The PDK used here is ASAP7 with modified .lib files: the timing, capacitance and power values were changed, while the .lef, .gds and wire RC files are unchanged. All results below are for the modified .lib, and differ from what the original PDK gives.

## src/rtl/core_uart_ctrl.sv

```systemverilog
// AXI4-Lite master that polls the UART Lite status register, then moves one byte to/from its FIFO.
// Read completes 5 cycles after accept with a ready slave; each not-ready poll adds POLL_GAP+2; VALIDs are held until their handshake.
module core_uart_ctrl #(
  parameter int POLL_GAP = 4
) (
  input  logic        CLK,
  input  logic        RST_N,
  input  logic        IN_REQ,
  input  logic        OUT_REQ,
  input  logic [7:0]  OUT_DATA,
  output logic        BUSY,
  output logic        DONE,
  output logic        ERR,
  output logic [7:0]  IN_DATA,
  output logic [3:0]  ARADDR,
  output logic        ARVALID,
  input  logic        ARREADY,
  input  logic [31:0] RDATA,
  input  logic [1:0]  RRESP,
  input  logic        RVALID,
  output logic        RREADY,
  output logic [3:0]  AWADDR,
  output logic        AWVALID,
  input  logic        AWREADY,
  output logic [31:0] WDATA,
  output logic [3:0]  WSTRB,
  output logic        WVALID,
  input  logic        WREADY,
  input  logic [1:0]  BRESP,
  input  logic        BVALID,
  output logic        BREADY
);

  typedef enum logic [3:0] {IDLE, ST_AR, ST_R, GAP, DAT_AR, DAT_R, TX_AW, TX_B, FIN} state_t;

  localparam logic [3:0] ADDR_RX   = 4'h0;
  localparam logic [3:0] ADDR_TX   = 4'h4;
  localparam logic [3:0] ADDR_STAT = 4'h8;
  localparam logic [7:0] GAP_LOAD  = (POLL_GAP > 0) ? 8'(POLL_GAP - 1) : 8'd0;

  state_t      state, state_nxt;
  logic        op_rd, op_rd_nxt;
  logic [7:0]  tx_byte, tx_byte_nxt;
  logic [7:0]  gap_cnt, gap_cnt_nxt;
  logic        busy_nxt, done_nxt, err_nxt;
  logic [7:0]  in_data_nxt;
  logic [3:0]  araddr_nxt, awaddr_nxt;
  logic        arvalid_nxt, rready_nxt, awvalid_nxt, wvalid_nxt, bready_nxt;
  logic [31:0] wdata_nxt;
  logic [3:0]  wstrb_nxt;
  logic        stat_ready;
  logic        unused_rdata;

  // RX path waits for "RX valid"; TX path waits for "TX full" to clear.
  assign stat_ready   = op_rd ? RDATA[0] : ~RDATA[3];
  assign unused_rdata = ^RDATA[31:8];

  always_ff @(posedge CLK or negedge RST_N) begin
    if (!RST_N) begin
      state   <= IDLE;
      op_rd   <= 1'b0;
      tx_byte <= 8'h00;
      gap_cnt <= 8'h00;
      BUSY    <= 1'b0;
      DONE    <= 1'b0;
      ERR     <= 1'b0;
      IN_DATA <= 8'h00;
      ARADDR  <= 4'h0;
      ARVALID <= 1'b0;
      RREADY  <= 1'b0;
      AWADDR  <= 4'h0;
      AWVALID <= 1'b0;
      WDATA   <= 32'h0;
      WSTRB   <= 4'h0;
      WVALID  <= 1'b0;
      BREADY  <= 1'b0;
    end else begin
      state   <= state_nxt;
      op_rd   <= op_rd_nxt;
      tx_byte <= tx_byte_nxt;
      gap_cnt <= gap_cnt_nxt;
      BUSY    <= busy_nxt;
      DONE    <= done_nxt;
      ERR     <= err_nxt;
      IN_DATA <= in_data_nxt;
      ARADDR  <= araddr_nxt;
      ARVALID <= arvalid_nxt;
      RREADY  <= rready_nxt;
      AWADDR  <= awaddr_nxt;
      AWVALID <= awvalid_nxt;
      WDATA   <= wdata_nxt;
      WSTRB   <= wstrb_nxt;
      WVALID  <= wvalid_nxt;
      BREADY  <= bready_nxt;
    end
  end

  always_comb begin
    state_nxt   = state;
    op_rd_nxt   = op_rd;
    tx_byte_nxt = tx_byte;
    gap_cnt_nxt = gap_cnt;
    done_nxt    = 1'b0;
    err_nxt     = 1'b0;
    in_data_nxt = IN_DATA;
    araddr_nxt  = ARADDR;
    arvalid_nxt = ARVALID;
    rready_nxt  = RREADY;
    awaddr_nxt  = AWADDR;
    awvalid_nxt = AWVALID;
    wdata_nxt   = WDATA;
    wstrb_nxt   = WSTRB;
    wvalid_nxt  = WVALID;
    bready_nxt  = BREADY;

    case (state)
      IDLE: begin
        if (IN_REQ || OUT_REQ) begin
          op_rd_nxt = IN_REQ;
          if (!IN_REQ) tx_byte_nxt = OUT_DATA;
          araddr_nxt  = ADDR_STAT;
          arvalid_nxt = 1'b1;
          state_nxt   = ST_AR;
        end
      end
      ST_AR, DAT_AR: begin
        if (ARVALID && ARREADY) begin
          arvalid_nxt = 1'b0;
          rready_nxt  = 1'b1;
          state_nxt   = (state == ST_AR) ? ST_R : DAT_R;
        end
      end
      ST_R: begin
        if (RVALID && RREADY) begin
          rready_nxt = 1'b0;
          if (RRESP != 2'b00) begin
            err_nxt   = 1'b1;
            done_nxt  = 1'b1;
            state_nxt = FIN;
          end else if (stat_ready && op_rd) begin
            araddr_nxt  = ADDR_RX;
            arvalid_nxt = 1'b1;
            state_nxt   = DAT_AR;
          end else if (stat_ready) begin
            awaddr_nxt  = ADDR_TX;
            awvalid_nxt = 1'b1;
            wdata_nxt   = {24'h0, tx_byte};
            wstrb_nxt   = 4'b0001;
            wvalid_nxt  = 1'b1;
            state_nxt   = TX_AW;
          end else if (POLL_GAP == 0) begin
            araddr_nxt  = ADDR_STAT;
            arvalid_nxt = 1'b1;
            state_nxt   = ST_AR;
          end else begin
            gap_cnt_nxt = GAP_LOAD;
            state_nxt   = GAP;
          end
        end
      end
      GAP: begin
        if (gap_cnt == 8'd0) begin
          araddr_nxt  = ADDR_STAT;
          arvalid_nxt = 1'b1;
          state_nxt   = ST_AR;
        end else begin
          gap_cnt_nxt = gap_cnt - 8'd1;
        end
      end
      DAT_R: begin
        if (RVALID && RREADY) begin
          rready_nxt = 1'b0;
          if (RRESP == 2'b00) in_data_nxt = RDATA[7:0];
          else                err_nxt     = 1'b1;
          done_nxt  = 1'b1;
          state_nxt = FIN;
        end
      end
      TX_AW: begin
        // AW and W retire independently; move on once neither is still pending.
        if (AWVALID && AWREADY) awvalid_nxt = 1'b0;
        if (WVALID && WREADY) begin
          wvalid_nxt = 1'b0;
          wstrb_nxt  = 4'h0;
        end
        if (!awvalid_nxt && !wvalid_nxt) begin
          bready_nxt = 1'b1;
          state_nxt  = TX_B;
        end
      end
      TX_B: begin
        if (BVALID && BREADY) begin
          bready_nxt = 1'b0;
          err_nxt    = (BRESP != 2'b00);
          done_nxt   = 1'b1;
          state_nxt  = FIN;
        end
      end
      FIN:     state_nxt = IDLE;
      default: state_nxt = IDLE;
    endcase

    busy_nxt = (state_nxt != IDLE) && (state_nxt != FIN);
  end

endmodule

```

## config.mk

```make
export PLATFORM = asap7
export DESIGN_NAME = core_uart_ctrl
export DESIGN_NICKNAME = d
export VERILOG_FILES = /design/src/rtl/core_uart_ctrl.sv
export SDC_FILE = /design/constraint.sdc
export NUM_CORES = 1
export LEC_CHECK = 0
export BC_NLDM_LIB_FILES = /design/modified/asap7sc7p5t_AO_RVT_FF_nldm_211120.lib /design/modified/asap7sc7p5t_INVBUF_RVT_FF_nldm_220122.lib /design/modified/asap7sc7p5t_OA_RVT_FF_nldm_211120.lib /design/modified/asap7sc7p5t_SIMPLE_RVT_FF_nldm_211120.lib /design/modified/asap7sc7p5t_SEQ_RVT_FF_nldm_220123.lib
export BUFFER_PORTS_ARGS = -buffer_cell BUFx2_ASAP7_75t_R
export CAP_MARGIN = 15
export CORE_AREA = 2 2 10.9 11.1
export CORNER = BC
export CTS_CLUSTER_DIAMETER = 8
export DETAILED_ROUTE_END_ITERATION = 12
export DIE_AREA = 0 0 12.9 13.1
export GPL_TIMING_DRIVEN = 1
export PLACE_DENSITY = 0.81
export SYNTH_ARGS = -nofsm -noshare
export SYNTH_HDL_FRONTEND = slang
export SYNTH_SLANG_ARGS = --single-unit
```

## constraint.sdc

```tcl
# times in ps, capacitances in fF
create_clock -name CLK -period 290 [get_ports CLK]
set_clock_uncertainty 20 [all_clocks]
set_input_delay 72.5 -clock CLK [delete_from_list [all_inputs] [get_ports CLK]]
set_output_delay 72.5 -clock CLK [all_outputs]
set_load 2 [all_outputs]
```

## asap7_excerpts/config.mk

```make
# From asap7/config.mk (excerpt)
# The design's config.mk overrides what is set with ?=.
export DONT_USE_CELLS          = *x1p*_ASAP7* *xp*_ASAP7*
export DONT_USE_CELLS          += SDF* ICG*
export PLACE_DENSITY ?= 0.60
export MIN_ROUTING_LAYER       ?= M2
export MIN_CLK_ROUTING_LAYER   ?= M4
export MAX_ROUTING_LAYER       ?= M7
```

## asap7_excerpts/tech.lef

```lef
# From asap7/lef/asap7_tech_1x_201209.lef (excerpt)
LAYER M1
  TYPE ROUTING ;
  DIRECTION VERTICAL ;
  PITCH 0.036 ;
  WIDTH 0.018 ;
END M1
LAYER M2
  TYPE ROUTING ;
  DIRECTION HORIZONTAL ;
  WIDTH 0.018 ;
  PITCH 0.045 0.036 ;
END M2
LAYER M3
  TYPE ROUTING ;
  DIRECTION VERTICAL ;
  PITCH 0.036 ;
  WIDTH 0.018 ;
END M3
LAYER M4
  TYPE ROUTING ;
  DIRECTION HORIZONTAL ;
  PITCH 0.048 ;
  WIDTH 0.024 ;
END M4
LAYER M5
  TYPE ROUTING ;
  DIRECTION VERTICAL ;
  PITCH 0.048 ;
  WIDTH 0.024 ;
END M5
LAYER M6
  TYPE ROUTING ;
  DIRECTION HORIZONTAL ;
  PITCH 0.064 ;
  WIDTH 0.032 ;
END M6
LAYER M7
  TYPE ROUTING ;
  DIRECTION VERTICAL ;
  PITCH 0.064 ;
  WIDTH 0.032 ;
  TYPE ROUTING ;
  DIRECTION VERTICAL ;
END M7
# From asap7/lef/asap7sc7p5t_28_R_1x_220121a.lef (excerpt)
SITE asap7sc7p5t
  CLASS CORE ;
  SIZE 0.054 BY 0.270 ;
END asap7sc7p5t
```

## asap7_excerpts/setRC.tcl

```tcl
# From asap7/setRC.tcl (excerpt)
# kohm/um and fF/um, for estimates until the routed wires are extracted.
set_layer_rc -layer M2 -resistance 4.62311E-02 -capacitance 1.84542E-01
set_layer_rc -layer M3 -resistance 3.63251E-02 -capacitance 1.53955E-01
set_layer_rc -layer M4 -resistance 2.03083E-02 -capacitance 1.89434E-01
set_layer_rc -layer M5 -resistance 1.93005E-02 -capacitance 1.71593E-01
set_layer_rc -layer M6 -resistance 1.18619E-02 -capacitance 1.76146E-01
set_layer_rc -layer M7 -resistance 1.25311E-02 -capacitance 1.47030E-01
set_wire_rc -signal -resistance 3.23151E-02 -capacitance 1.73323E-01
set_wire_rc -clock -resistance 5.13971E-02 -capacitance 1.44549E-01
```

## asap7_excerpts/modified/cells.lib

```liberty
/* Modified .lib (not the original ASAP7 values) */
/* An excerpt, not the whole library; the values are the modified ones that the flow read. It holds,
   for a selection of cell families, the type with the most instances after synthesis (run 1). Some
   cells of the worst setup path after synthesis (run 1) are included. Some of that path's arcs have
   their delay table, with only the index points near the path's slews and loads. Further tables are
   examples, with their first few index points only. Units and nominal conditions, the same in each
   file, are given once. Other cells, attributes and tables are omitted. */
/* /design/modified/asap7sc7p5t_AO_RVT_FF_nldm_211120.lib (modified) */
library (asap7sc7p5t_AO_RVT_FF_nldm_211120) {
  delay_model : table_lookup;
  capacitive_load_unit (1,ff);
  leakage_power_unit : "1pW";
  time_unit : "1ps";
  voltage_unit : "1V";
  nom_voltage : 0.77;
  lu_table_template (delay_template_7x7_x1) {
    variable_1 : input_net_transition;
    variable_2 : total_output_net_capacitance;
  }
  power_lut_template (power_template_7x7_x1) {
    variable_1 : input_transition_time;
    variable_2 : total_output_net_capacitance;
  }
  cell (AO21x1_ASAP7_75t_R) {
    area : 0.08748;
    leakage_power () {
      value : 54.9501;
    }
    pin (Y) {
      direction : output;
      function : "(A1 * A2) + (B)";
      timing () {
        related_pin : "A1";
        timing_sense : positive_unate;
        timing_type : combinational;
        cell_rise (delay_template_7x7_x1) {
          index_1 ("5, 10");
          index_2 ("0.72, 1.44");
          values ( \
            "12.6747, 15.0129", \
            "13.5772, 15.9192" \
          );
        }
      }
      internal_power () {
        related_pin : "B";
        when : "(!A1 * !A2)";
        rise_power (power_template_7x7_x1) {
          index_1 ("5, 10");
          index_2 ("0.72, 1.44");
          values ( \
            "0.0697553, 0.0730369", \
            "0.0664059, 0.0691062" \
          );
        }
      }
    }
    pin (A1) {
      direction : input;
      capacitance : 0.520807;
    }
    pin (A2) {
      direction : input;
      capacitance : 0.532705;
    }
    pin (B) {
      direction : input;
      capacitance : 0.532949;
    }
  }
}
/* /design/modified/asap7sc7p5t_INVBUF_RVT_FF_nldm_220122.lib (modified) */
library (asap7sc7p5t_INVBUF_RVT_FF_nldm_211120) {
  lu_table_template (delay_template_7x7_x1) {
    variable_1 : input_net_transition;
    variable_2 : total_output_net_capacitance;
  }
  power_lut_template (power_template_7x7_x1) {
    variable_1 : input_transition_time;
    variable_2 : total_output_net_capacitance;
  }
  cell (BUFx2_ASAP7_75t_R) {
    area : 0.0729;
    leakage_power () {
      value : 74.8016;
    }
    pin (Y) {
      direction : output;
      function : "A";
      timing () {
        related_pin : "A";
        timing_sense : positive_unate;
        timing_type : combinational;
        cell_fall (delay_template_7x7_x1) {
          index_1 ("10, 20");
          index_2 ("2.88, 5.76, 11.52");
          values ( \
            "19.8319, 24.186, 32.1669", \
            "23.4363, 27.7935, 35.7259" \
          );
        }
      }
      internal_power () {
        related_pin : "A";
        rise_power (power_template_7x7_x1) {
          index_1 ("5, 10");
          index_2 ("1.44, 2.88, 5.76");
          values ( \
            "0.144196, 0.150777, 0.157761", \
            "0.13988, 0.14561, 0.152259" \
          );
        }
      }
    }
    pin (A) {
      direction : input;
      capacitance : 0.41547;
    }
  }
  cell (INVx1_ASAP7_75t_R) {
    area : 0.04374;
    leakage_power () {
      value : 15.6558;
    }
    pin (Y) {
      direction : output;
      function : "!A";
      timing () {
        related_pin : "A";
        timing_sense : negative_unate;
        timing_type : combinational;
        cell_rise (delay_template_7x7_x1) {
          index_1 ("5, 10");
          index_2 ("0.72, 1.44, 2.88");
          values ( \
            "5.19954, 7.1766, 11.048", \
            "6.6792, 8.86013, 12.7141" \
          );
        }
      }
    }
    pin (A) {
      direction : input;
      capacitance : 0.574321;
    }
  }
}
/* /design/modified/asap7sc7p5t_OA_RVT_FF_nldm_211120.lib (modified) */
library (asap7sc7p5t_OA_RVT_FF_nldm_211120) {
  lu_table_template (delay_template_7x7_x1) {
    variable_1 : input_net_transition;
    variable_2 : total_output_net_capacitance;
  }
  cell (OA21x2_ASAP7_75t_R) {
    area : 0.10206;
    leakage_power () {
      value : 113.657;
    }
    pin (Y) {
      direction : output;
      function : "(A1 * B) + (A2 * B)";
      timing () {
        related_pin : "A2";
        timing_sense : positive_unate;
        timing_type : combinational;
        cell_rise (delay_template_7x7_x1) {
          index_1 ("40, 80");
          index_2 ("1.44, 2.88");
          values ( \
            "32.268, 35.9059", \
            "39.1845, 42.8826" \
          );
        }
      }
    }
    pin (A1) {
      direction : input;
      capacitance : 0.599806;
    }
    pin (A2) {
      direction : input;
      capacitance : 0.629035;
    }
    pin (B) {
      direction : input;
      capacitance : 0.617231;
    }
  }
}
/* /design/modified/asap7sc7p5t_SIMPLE_RVT_FF_nldm_211120.lib (modified) */
library (asap7sc7p5t_SIMPLE_RVT_FF_nldm_250407) {
  lu_table_template (delay_template_7x7) {
    variable_1 : input_net_transition;
    variable_2 : total_output_net_capacitance;
  }
  cell (AND3x1_ASAP7_75t_R) {
    area : 0.08748;
    cell_leakage_power : 41.9135;
    leakage_power () {
      value : 41.9135;
    }
    pin (Y) {
      direction : output;
      function : "(A * B * C)";
      timing () {
        related_pin : "A";
        timing_sense : positive_unate;
        timing_type : combinational;
        cell_rise (delay_template_7x7) {
          index_1 ("5, 10, 20");
          index_2 ("0.72, 1.44, 2.88");
          values ( \
            "16.1947, 18.8268, 23.3212", \
            "17.4858, 20.1032, 24.5907", \
            "20.0451, 22.6762, 27.1778" \
          );
        }
      }
    }
    pin (A) {
      direction : input;
      capacitance : 0.672922;
    }
    pin (B) {
      direction : input;
      capacitance : 0.63082;
    }
    pin (C) {
      direction : input;
      capacitance : 0.66478;
    }
  }
  cell (NAND2x1_ASAP7_75t_R) {
    area : 0.08748;
    cell_leakage_power : 57.688;
    leakage_power () {
      value : 57.688;
    }
    pin (Y) {
      direction : output;
      function : "(!A) + (!B)";
      timing () {
        related_pin : "A";
        timing_sense : negative_unate;
        timing_type : combinational;
        cell_rise (delay_template_7x7) {
          index_1 ("10, 20, 40");
          index_2 ("1.44, 2.88, 5.76");
          values ( \
            "17.3405, 23.2967, 34.9612", \
            "22.3302, 28.5213, 40.2069", \
            "29.7504, 37.8171, 50.9048" \
          );
        }
      }
    }
    pin (A) {
      direction : input;
      capacitance : 0.981872;
    }
    pin (B) {
      direction : input;
      capacitance : 0.9833;
    }
  }
  cell (NOR2x1_ASAP7_75t_R) {
    area : 0.08748;
    cell_leakage_power : 25.2301;
    leakage_power () {
      value : 25.2301;
    }
    pin (Y) {
      direction : output;
      function : "(!A * !B)";
    }
    pin (A) {
      direction : input;
      capacitance : 0.762608;
    }
    pin (B) {
      direction : input;
      capacitance : 0.772933;
    }
  }
  cell (NOR3x1_ASAP7_75t_R) {
    area : 0.16038;
    pin (Y) {
      direction : output;
      function : "(!A * !B * !C)";
      timing () {
        related_pin : "C";
        timing_sense : negative_unate;
        timing_type : combinational;
        cell_fall (delay_template_7x7) {
          index_1 ("10, 20");
          index_2 ("1.44, 2.88");
          values ( \
            "13.6101, 17.4154", \
            "16.8933, 20.7542" \
          );
        }
      }
    }
    pin (A) {
      direction : input;
      capacitance : 1.00466;
    }
    pin (B) {
      direction : input;
      capacitance : 0.977543;
    }
    pin (C) {
      direction : input;
      capacitance : 0.95004;
    }
  }
  cell (OR2x2_ASAP7_75t_R) {
    area : 0.08748;
    pin (Y) {
      direction : output;
      function : "(A) + (B)";
      timing () {
        related_pin : "A";
        timing_sense : positive_unate;
        timing_type : combinational;
        cell_rise (delay_template_7x7) {
          index_1 ("5, 10, 20");
          index_2 ("1.44, 2.88");
          values ( \
            "12.9982, 15.1415", \
            "14.4184, 16.5562", \
            "17.0952, 19.2329" \
          );
        }
      }
    }
    pin (A) {
      direction : input;
      capacitance : 0.591343;
    }
    pin (B) {
      direction : input;
      capacitance : 0.589203;
    }
  }
  cell (OR3x1_ASAP7_75t_R) {
    area : 0.08748;
    cell_leakage_power : 69.1664;
    leakage_power () {
      value : 69.1664;
    }
    pin (Y) {
      direction : output;
      function : "(A) + (B) + (C)";
    }
    pin (A) {
      direction : input;
      capacitance : 0.673306;
    }
    pin (B) {
      direction : input;
      capacitance : 0.631583;
    }
    pin (C) {
      direction : input;
      capacitance : 0.665656;
    }
  }
  cell (TIEHIx1_ASAP7_75t_R) {
    area : 0.04374;
    cell_leakage_power : 0.795658;
    leakage_power () {
      value : 0.795658;
    }
    pin (H) {
      direction : output;
      function : "1";
    }
  }
  cell (XOR2x2_ASAP7_75t_R) {
    area : 0.16038;
    cell_leakage_power : 111.981;
    leakage_power () {
      value : 111.981;
    }
    pin (Y) {
      direction : output;
      function : "(A * !B) + (!A * B)";
      timing () {
        related_pin : "A";
        timing_sense : non_unate;
        timing_type : combinational;
        cell_rise (delay_template_7x7) {
          index_1 ("5, 10, 20");
          index_2 ("1.44, 2.88");
          values ( \
            "23.4709, 26.0977", \
            "24.9618, 27.5928", \
            "27.5547, 30.1879" \
          );
        }
      }
    }
    pin (A) {
      direction : input;
      capacitance : 0.896243;
    }
    pin (B) {
      direction : input;
      capacitance : 0.973566;
    }
  }
}
/* /design/modified/asap7sc7p5t_SEQ_RVT_FF_nldm_220123.lib (modified) */
library (asap7sc7p5t_SEQ_RVT_FF_nldm_220123) {
  lu_table_template (delay_template_7x7) {
    variable_1 : input_net_transition;
    variable_2 : total_output_net_capacitance;
  }
  power_lut_template (passive_power_template_7x1) {
    variable_1 : input_transition_time;
  }
  cell (DFFASRHQNx1_ASAP7_75t_R) {
    area : 0.37908;
    leakage_power () {
      value : 156.35;
    }
    pin (QN) {
      direction : output;
      function : "IQN";
      timing () {
        related_pin : "CLK";
        timing_sense : non_unate;
        timing_type : rising_edge;
        cell_rise (delay_template_7x7) {
          index_1 ("5, 10, 20");
          index_2 ("0.72, 1.44");
          values ( \
            "47.6576, 52.2138", \
            "49.6121, 54.1813", \
            "53.1052, 57.6749" \
          );
        }
      }
    }
    pin (CLK) {
      direction : input;
      capacitance : 0.508184;
      internal_power () {
        when : "(!D * !RESETN * !SETN * !QN)";
        rise_power (passive_power_template_7x1) {
          index_1 ("5, 10, 20");
          values ( \
            "0.22077, 0.217576, 0.214482" \
          );
        }
      }
    }
    pin (D) {
      direction : input;
      capacitance : 0.629663;
    }
    pin (RESETN) {
      direction : input;
      capacitance : 0.810938;
    }
    pin (SETN) {
      direction : input;
      capacitance : 1.1761;
    }
    ff (IQN,IQNN) {
      clear : "!SETN";
      clocked_on : "CLK";
      next_state : "!D";
      preset : "!RESETN";
    }
  }
}
```

The following results are with the modified .lib, not the original.
Use of the excerpt's cells after synthesis (run 1)
instances and area
  library cell                   count  total area (µm²)
  DFFASRHQNx1                    47     17.817
  INVx1                          39     1.706
  BUFx2                          36     2.624
  AO21x1                         31     2.712
  AND3x1                         19     1.662
  NAND2x1                        18     1.575
  OA21x2                         16     1.633
  NOR2x1                         11     0.962
  OR3x1                          6      0.525
  OR2x2                          3      0.262
  NOR3x1                         1      0.160
  XOR2x2                         1      0.160
  TIEHIx1                        1      0.044
  types not in the excerpt (25)  64     7.509
  total                          293    39.351

Cell delays on the worst setup path before layout (run 1)
No wires, ideal clock.

launch
  path type = input to register
  arrival at the input port = 72.5 ps

arc by arc
  library cell  timing arc  edges         input transition (ps)  fanout  output load (fF)  arc delay (ps)
  OR2x2         A to Y      rise to rise  0.0                    4       2.66              13.4
  NOR3x1        C to Y      rise to fall  10.3                   3       1.48              13.8
  BUFx2         A to Y      fall to fall  17.2                   10      6.39              27.7
  NAND2x1       A to Y      fall to rise  21.8                   8       4.36              35.4
  OA21x2        A2 to Y     rise to rise  49.9                   1       0.63              31.9

at the end point
  arrival time = 194.7 ps
  required time = 250.7 ps
  path slack = 55.9 ps

The following results are with the modified .lib, not the original.
==> impl_results.md, run 1 <==
* Initial Util at 50.18%
* Number of port buffers at 55
* Clock tree root buffer cell: BUFx2
* Resized cells post-CTS at 0
* End-of-flow core utilization at 58.78%
* Share of the yosys chip area belonging to registers at approximately 45%
* Dpl cell area at ~45 um^2
* Cell breakdown of the critical path: BUFx3 -> INVx2 -> BUFx2
* Global route total overflow at 0
* Slew Limit Fails at 0
* Internal Pwr Total at 0.0004247 W
* Setup Fix Bufs, Post-CTS at 0
* Placed Cells at about 450
* Portion of the clock cycle consumed by the worst path in the final layout at slightly below 100%
* Number of iterations in the first detailed-routing pass at 3
* Clock latency on the worst-skew pair at approximately 47 ps
* Horizontal die dimension at around 13 um
* Clock slew at reported path FFs at 38 ps
* Slowest cell on the critical path: DFFASRHQNx1
* Seq pwr share at between 30 and 40%
* Top area cells in the synthesized netlist: DFFASRHQNx1 45%, AO21x1 6.9%, BUFx2 6.7%, INVx1 4.3%, AND3x1 4.2%
* Detail-routed via count per cell at around 6
* Crit path largest cell delay at around 78 ps
* Crit start category: flop
* Fraction of power spent switching nets at around half
* Layout area overhead at 17.16%
* Required arrival time at the worst endpoint at a little under 200 ps
* Worst vdd ir at 4.546 mV
* Setup slack of the most critical reg-to-reg path at about 27 ps
* Dominant delay contributor by cell family on the critical path: flip-flops
* Non-filler cells, final at roughly 460
* Share of total power in combinational logic at ~53%
* Mean instance size in the synthesized netlist at ~0.13 um^2
* Number of placement rows at 33
* Cts bufs inserted at 5
* Num ports at ~110
* Endpoint of the worst register-to-register path: gap_cnt[7]
* Buffer levels on the longest clock path at 2
* Die outline height at between 10 and 15 um
* HPWL reported at the end of detailed placement at roughly 640 um
* Minimum setup slack after placement at around 32 ps
* GRT Util Overall at roughly 5.6%
* Summed negative setup slack over all endpoints at 0 ps
* Worst EP arrival at about 190 ps
* Post-synth top area cell: DFFASRHQNx1
* Worst hold path endpoint: tx_byte[4]
* Cell area after synthesis at ~39 um^2
* Count of endpoints failing hold in the final timing report at 0
* Layout Nets at between 400 and 500
* #FFs+latches synth at between 40 and 50
* Peak fanout along the critical path at 8
* Number of max-cap violations at 0
* Depth of the CTS H-tree at 2
* Post-route antenna net violation count at 0
* Outcome: completed
* R2R cell count at 5
* Net switching power at 0.0004010 W
* Leakage power total at 17.76 nW
* Number of distinct library cells after synthesis at 38
* Most frequent cells in the layout: 60 x BUFx2, 47 x DFFASRHQNx1, 47 x TIEHIx1
* Buffers and inverters on the worst path at 3
* Headroom to the max-slew limit at between 50% and 60%
* Gp weighted congestion at 0.5228
* Final worst path period need at approximately 280 ps
* Power per cell area at between 15,000 and 20,000 nW/um^2
* Part of the total power dissipated in the clock network at around 13%
* Count of final setup violators at 0
* Detailed-route via count at between 2k and 3k
* Worst Slack Setup Final at between 9 and 10 ps
* Critical Path End Type: output port
* Post-detailed-route wirelength per cell at approximately 1.7 um
* Worst Hold Class: in2reg
* Leading cell type in the layout, fill and taps excluded: BUFx2
* Filler cell count at 429
* Maximum clock rate at between 3000 and 4000 MHz
* Tightest Pin Transition at 157.3 ps
* Worst hold start: OUT_DATA[4]
* Synth Instances at ~300
* Critical path type: reg2out
* Antenna diode instance count at 0
* First-pass GRT wire length at 1242 um
* DRC violations left at 0
* Layout cell share with drive strength beyond 1 at ~28%
* Cts hold-fix bufs at 0
* Area inside the core boundary at a little under 80 um^2
* Unrepaired setup endpoints after global routing: false
* Area fraction of the dominant cell type after synthesis at 45.28%
* Number of warnings printed during yosys synthesis at 1
* Vias in the first global route at approximately 2.6k
* Total clock sinks at 47
* Area enclosed by the die boundary at roughly 170 um^2
* Hold Path Depth at 2
* Violation count after the first detailed-routing iteration at 24
* Final non-filler cell area at roughly 46 um^2
* CTS tree: done
* R2R Path Start: gap_cnt[5]
* Largest net degree at the start of global routing at 48
* Wire length reported by the detailed router at just under 800 um
## power by group through the flow
stage,Sequential [W],Clock [W],Combinational (W)
3_5_place_dp,0.000284,0,0.000440
4_1_cts,0.000280,0.000109,0.000442
2_1_floorplan,0.000272,0,0.000383
3_3_place_gp,0.000283,0,0.000436
6_report,0.000280,0.000106,0.000439
5_1_grt,0.000286,0.000115,0.000467
## flip-flops by register name, indices dropped and copies added (netlist names)
register,flops
state,3
WVALID,1
DONE,1
AWADDR,1
RREADY,1
ERR,1
BREADY,1
ARVALID,1
IN_DATA,8
BUSY,1
op_rd,1
AWVALID,1
ARADDR,1
tx_byte,8
gap_cnt,8
WSTRB,1
WDATA,8
## layout make-up
cell class	count	area (um^2)	share of cell area, %
flip-flops and latches	47	17.82	38.65
multi-input cells	157	15.63	33.90
repair buffers	63	4.709	10.22
tie cells	80	3.499	7.590
well taps	66	1.925	4.175
inverters	41	1.881	4.080
clock buffers	5	0.3645	0.7906
clock inverters	3	0.2770	0.6009
## cells by family after synthesis
logic type	share of synthesized area, %
AND/OR/NAND/NOR	19.90
XOR/XNOR	0.4076
buffers and inverters	14.78
other	0.2223
AO/OA/AOI/OAI	19.41
flip-flops	45.28
## synth_stat cells
cell type	number
DFFASRHQNx1	47
INVx1	39
BUFx2	36
AO21x1	31
AND3x1	19
NAND2x1	18
OA21x2	16
NOR2x1	11
AND2x2	7
AOI21x1	7
OR3x1	6
OAI21x1	5
AND4x1	4
AND4x2	4
BUFx3	4
BUFx6f	4
OA211x2	4
OR4x1	4
AO32x1	3
OR2x2	3
AO22x1	2
NAND3x1	2
OR5x1	2
AND5x1	1
AO221x1	1
AOI211x1	1
AOI221x1	1
BUFx12f	1
BUFx4f	1
INVx2	1
INVx6	1
NOR3x1	1
OA22x2	1
OAI22x1	1
OR2x4	1
TIEHIx1	1
TIELOx1	1
XOR2x2	1
## per-layer routing
| metal | share of wire (%) | track usage [%] | wire [um] | vias to the layer above |
|---|---|---|---|---|
| M4 | 12 | 2.169 | 98 | 65 |
| M1 | - | - | - | 1066 |
| M3 | 45 | 10.42 | 355 | 199 |
| M6 | 0 | 0 | 0 | 0 |
| M7 | 0 | 0 | 0 | - |
| M5 | 7.5 | 2.822 | 59 | 0 |
| M2 | 35 | 12.39 | 273 | 1435 |
## metrics by stage
stage | hold WS, ps | total power (W)
2_1_floorplan | 26.02 | 0.0006547
5_1_grt | 6.652 | 0.0008678
3_5_place_dp | 28.49 | 0.0007244
4_1_cts | 9.823 | 0.0008303
3_3_place_gp | 27.68 | 0.0007182
6_report | 10.70 | 0.0008257
## how the worst max path moves through the flow
stage                     depth (start not counted)          to  startpoint  slack (ps)
after floorplan                                   5  IN_DATA[0]    RRESP[0]          56
after CTS                                         3        DONE        DONE          10
after detailed placement                          6  gap_cnt[7]    RRESP[0]          32
final                                             3        DONE        DONE          10
after global routing                              3        DONE        DONE           1
after global placement                            6  gap_cnt[7]    RRESP[0]          34
Power figures use the tool's default switching activity.
==> run 2, diff against run 1 <==
--- a/config.mk
+++ b/config.mk
@@ -8,13 +8,14 @@
 export BC_NLDM_LIB_FILES = /design/modified/asap7sc7p5t_AO_RVT_FF_nldm_211120.lib /design/modified/asap7sc7p5t_INVBUF_RVT_FF_nldm_220122.lib /design/modified/asap7sc7p5t_OA_RVT_FF_nldm_211120.lib /design/modified/asap7sc7p5t_SIMPLE_RVT_FF_nldm_211120.lib /design/modified/asap7sc7p5t_SEQ_RVT_FF_nldm_220123.lib
 export BUFFER_PORTS_ARGS = -buffer_cell BUFx2_ASAP7_75t_R
 export CAP_MARGIN = 15
-export CORE_AREA = 2 2 10.9 11.1
+export CORE_AREA = 1 1 9.9 10.1
 export CORNER = BC
 export CTS_CLUSTER_DIAMETER = 8
 export DETAILED_ROUTE_END_ITERATION = 12
-export DIE_AREA = 0 0 12.9 13.1
+export DIE_AREA = 0 0 10.9 11.1
 export GPL_TIMING_DRIVEN = 1
 export PLACE_DENSITY = 0.81
+export REMOVE_ABC_BUFFERS = 1
 export SYNTH_ARGS = -nofsm -noshare
 export SYNTH_HDL_FRONTEND = slang
 export SYNTH_SLANG_ARGS = --single-unit
The following results are with the modified .lib, not the original.
==> run 2 against run 1 <==
Effect of this change: sequential power about the same; clock-buffer cell count unchanged; first-iteration DRC count rose to 3.3 times the previous value; critical endpoint unchanged; largest power group unchanged; highest routed layer unchanged.
==> impl_results.md, run 2 (same netlist as run 1, synthesis figures left out) <==
* Count of endpoints failing hold in the final timing report at 0 (unchanged)
* Initial Util at 49.87% (was 50.18%)
* Depth of the CTS H-tree at 2 (unchanged)
* Resized cells post-CTS at 0 (unchanged)
* Layout area overhead at 17.93% (was 17.16%)
* Unrepaired setup endpoints after global routing: false (unchanged)
* Summed negative setup slack over all endpoints at 0 ps (unchanged)
* Total clock sinks at 47 (unchanged)
* Final Hold Slack at 6.802 ps (was 10.70 ps)
* Clock slew at reported path FFs at 40 ps (was 38 ps)
* Critical path type: reg2out (unchanged)
* Crit start category: flop (unchanged)
* Final worst path period need at 280.8 ps (was 280.3 ps)
* Count of final setup violators at 0 (unchanged)
* Die outline height at 11.10 um (was 13.10 um)
* Share of total power in combinational logic at 53.0% (was 53.2%)
* Peak fanout along the critical path at 8 (unchanged)
* Leakage power total at 17.84 nW (was 17.76 nW)
* Wire length reported by the detailed router at 736 um (was 787 um)
* Largest net degree at the start of global routing at 48 (unchanged)
* R2R Path Start: gap_cnt[5] (unchanged)
* Detailed-route via count at 2,770 (was 2,765)
* Clock tree root buffer cell: BUFx2 (unchanged)
* Slew Limit Fails at 0 (unchanged)
* Setup Fix Bufs, Post-CTS at 0 (unchanged)
* Tightest Pin Transition at 92.87 ps (was 157.3 ps)
* WL M4 at 71 um (was 98 um)
* Combined area of the multi-input logic cells at 15.63 um^2 (unchanged)
* Horizontal die dimension at 10.90 um (was 12.90 um)
* First-pass GRT wire length at 1209 um (was 1242 um)
* Wire length the detailed router placed on M2 at 268 um (was 273 um)
* Outcome: completed (unchanged)
* Portion of the clock cycle consumed by the worst path in the final layout at 96.82% (was 96.64%)
* Critical Path End Type: output port (unchanged)
* Number of placement rows at 33 (unchanged)
* Layout Nets at 448 (unchanged)
* Leading cell type in the layout, fill and taps excluded: BUFx2 (unchanged)
* Global route total overflow at 0 (unchanged)
* HPWL reported at the end of detailed placement at 569.5 um (was 637.8 um)
* Clock latency on the worst-skew pair at 49 ps (was 47 ps)
* Area inside the core boundary at 78.91 um^2 (was 78.43 um^2)
* Net switching power at 0.0004080 W (was 0.0004010 W)
* Worst Hold Class: in2async (was in2reg)
* Gp weighted congestion at 0.5808 (was 0.5228)
* GRT Util Overall at 7.481% (was 5.625%)
* Violation count after the first detailed-routing iteration at 78 (was 24)
* Num ports at 113 (unchanged)
* Detail-routed via count per cell at 5.996 (was 5.985)
* CTS tree: done (unchanged)
* Cts hold-fix bufs at 0 (unchanged)
* Power per cell area at 17,980 nW/um^2 (was 17,910 nW/um^2)
* Fraction of power spent switching nets at 48.89% (was 48.56%)
* FF/Latch Area at 17.82 um^2 (unchanged)
* Routed length on M3 at 357 um (was 355 um)
* Number of max-cap violations at 0 (unchanged)
* Cts bufs inserted at 5 (unchanged)
* Buffer levels on the longest clock path at 2 (unchanged)
* Internal Pwr Total at 0.0004265 W (was 0.0004247 W)
* Worst EP arrival at 188 ps (about the same)
* Part of the total power dissipated in the clock network at 13.4% (was 12.9%)
* Area enclosed by the die boundary at 121.0 um^2 (was 169.0 um^2)
* Most frequent cells in the layout: 60 x BUFx2, 47 x DFFASRHQNx1, 47 x TIEHIx1 (unchanged)
* Maximum clock rate at 3562 MHz (was 3568 MHz)
* Post-detailed-route wirelength per cell at 1.593 um (was 1.703 um)
* Required arrival time at the worst endpoint at 198 ps (about the same)
* Post-route antenna net violation count at 0 (unchanged)
* Number of port buffers at 55 (unchanged)
* Seq pwr share at 33.6% (was 33.9%)
* Number of iterations in the first detailed-routing pass at 4 (was 3)
* Headroom to the max-slew limit at 70.98% (was 50.86%)
* DRC violations left at 0 (unchanged)
* Antenna diode instance count at 0 (unchanged)
* Worst setup path startpoint: DONE (unchanged)
* Vias in the first global route at 2,693 (was 2,579)
* Filler cell count at 463 (was 429)
* Layout cell share with drive strength beyond 1 at 27.78% (unchanged)
* Worst vdd ir at 4.449 mV (was 4.546 mV)
[run 2: final timing paths]
| kind | depth (start not counted) | slack [ps] | end |
|---|---|---|---|
| max reg2reg | 5 | 26 | gap_cnt[7] |
| min | 2 | 7 | WSTRB[0] |
| min in group CLK | 2 | 8 | tx_byte[5] |
| max in group asynchronous | 2 | 215 | gap_cnt[3] |
| max | 3 | 9 | DONE |
| min reg2reg | 1 | 29 | AWADDR[2] |
[run 2: power groups by stage]
| stage | Clock [W] | Sequential, W | Combinational (W) |
|---|---|---|---|
| floorplan | 0 | 0.000291 | 0.000340 |
| finish | 0.000112 | 0.000281 | 0.000442 |
| global placement | 0 | 0.000283 | 0.000432 |
| detailed placement | 0 | 0.000285 | 0.000440 |
| global route | 0.000119 | 0.000287 | 0.000465 |
| CTS | 0.000114 | 0.000281 | 0.000442 |
[run 2: per-layer routing]
layer	vias to the layer above	GRT usage (%)	part of all wire (%)
M6	0	0	0
M4	46	3.022	9.6
M1	1066	-	-
M3	170	15.12	49
M2	1488	16.08	36
M5	0	2.330	5.0
M7	-	0	0
[run 2: worst max-delay path, cell delays in order (launching register included)]
cell	delay [ps]
DFFASRHQNx1	78
BUFx3	32
INVx2	10
BUFx2	19
[run 2: area by class of cell]
cell class / count / area share [%]
inverters: 41 / 4.053
clock inverters: 3 / 1.131
well taps: 66 / 4.147
repair buffers: 63 / 10.27
clock buffers: 5 / 0.7854
tie cells: 80 / 7.540
flip-flops and latches: 47 / 38.39
multi-input cells: 157 / 33.68
[run 2: per-stage QoR]
step	std cells	utilization [%]	setup slack [ps]	total power, W	cell area [um^2]
4_1_cts	462	58.81	8.436	0.0008369	46.41
6_report	462	58.81	9.227	0.0008345	46.41
2_1_floorplan	325	-	24.74	0.0006308	38.83
3_3_place_gp	454	57.69	34.94	0.0007157	45.52
3_5_place_dp	454	57.69	31.32	0.0007258	45.52
5_1_grt	462	58.81	1.656	0.0008711	46.41
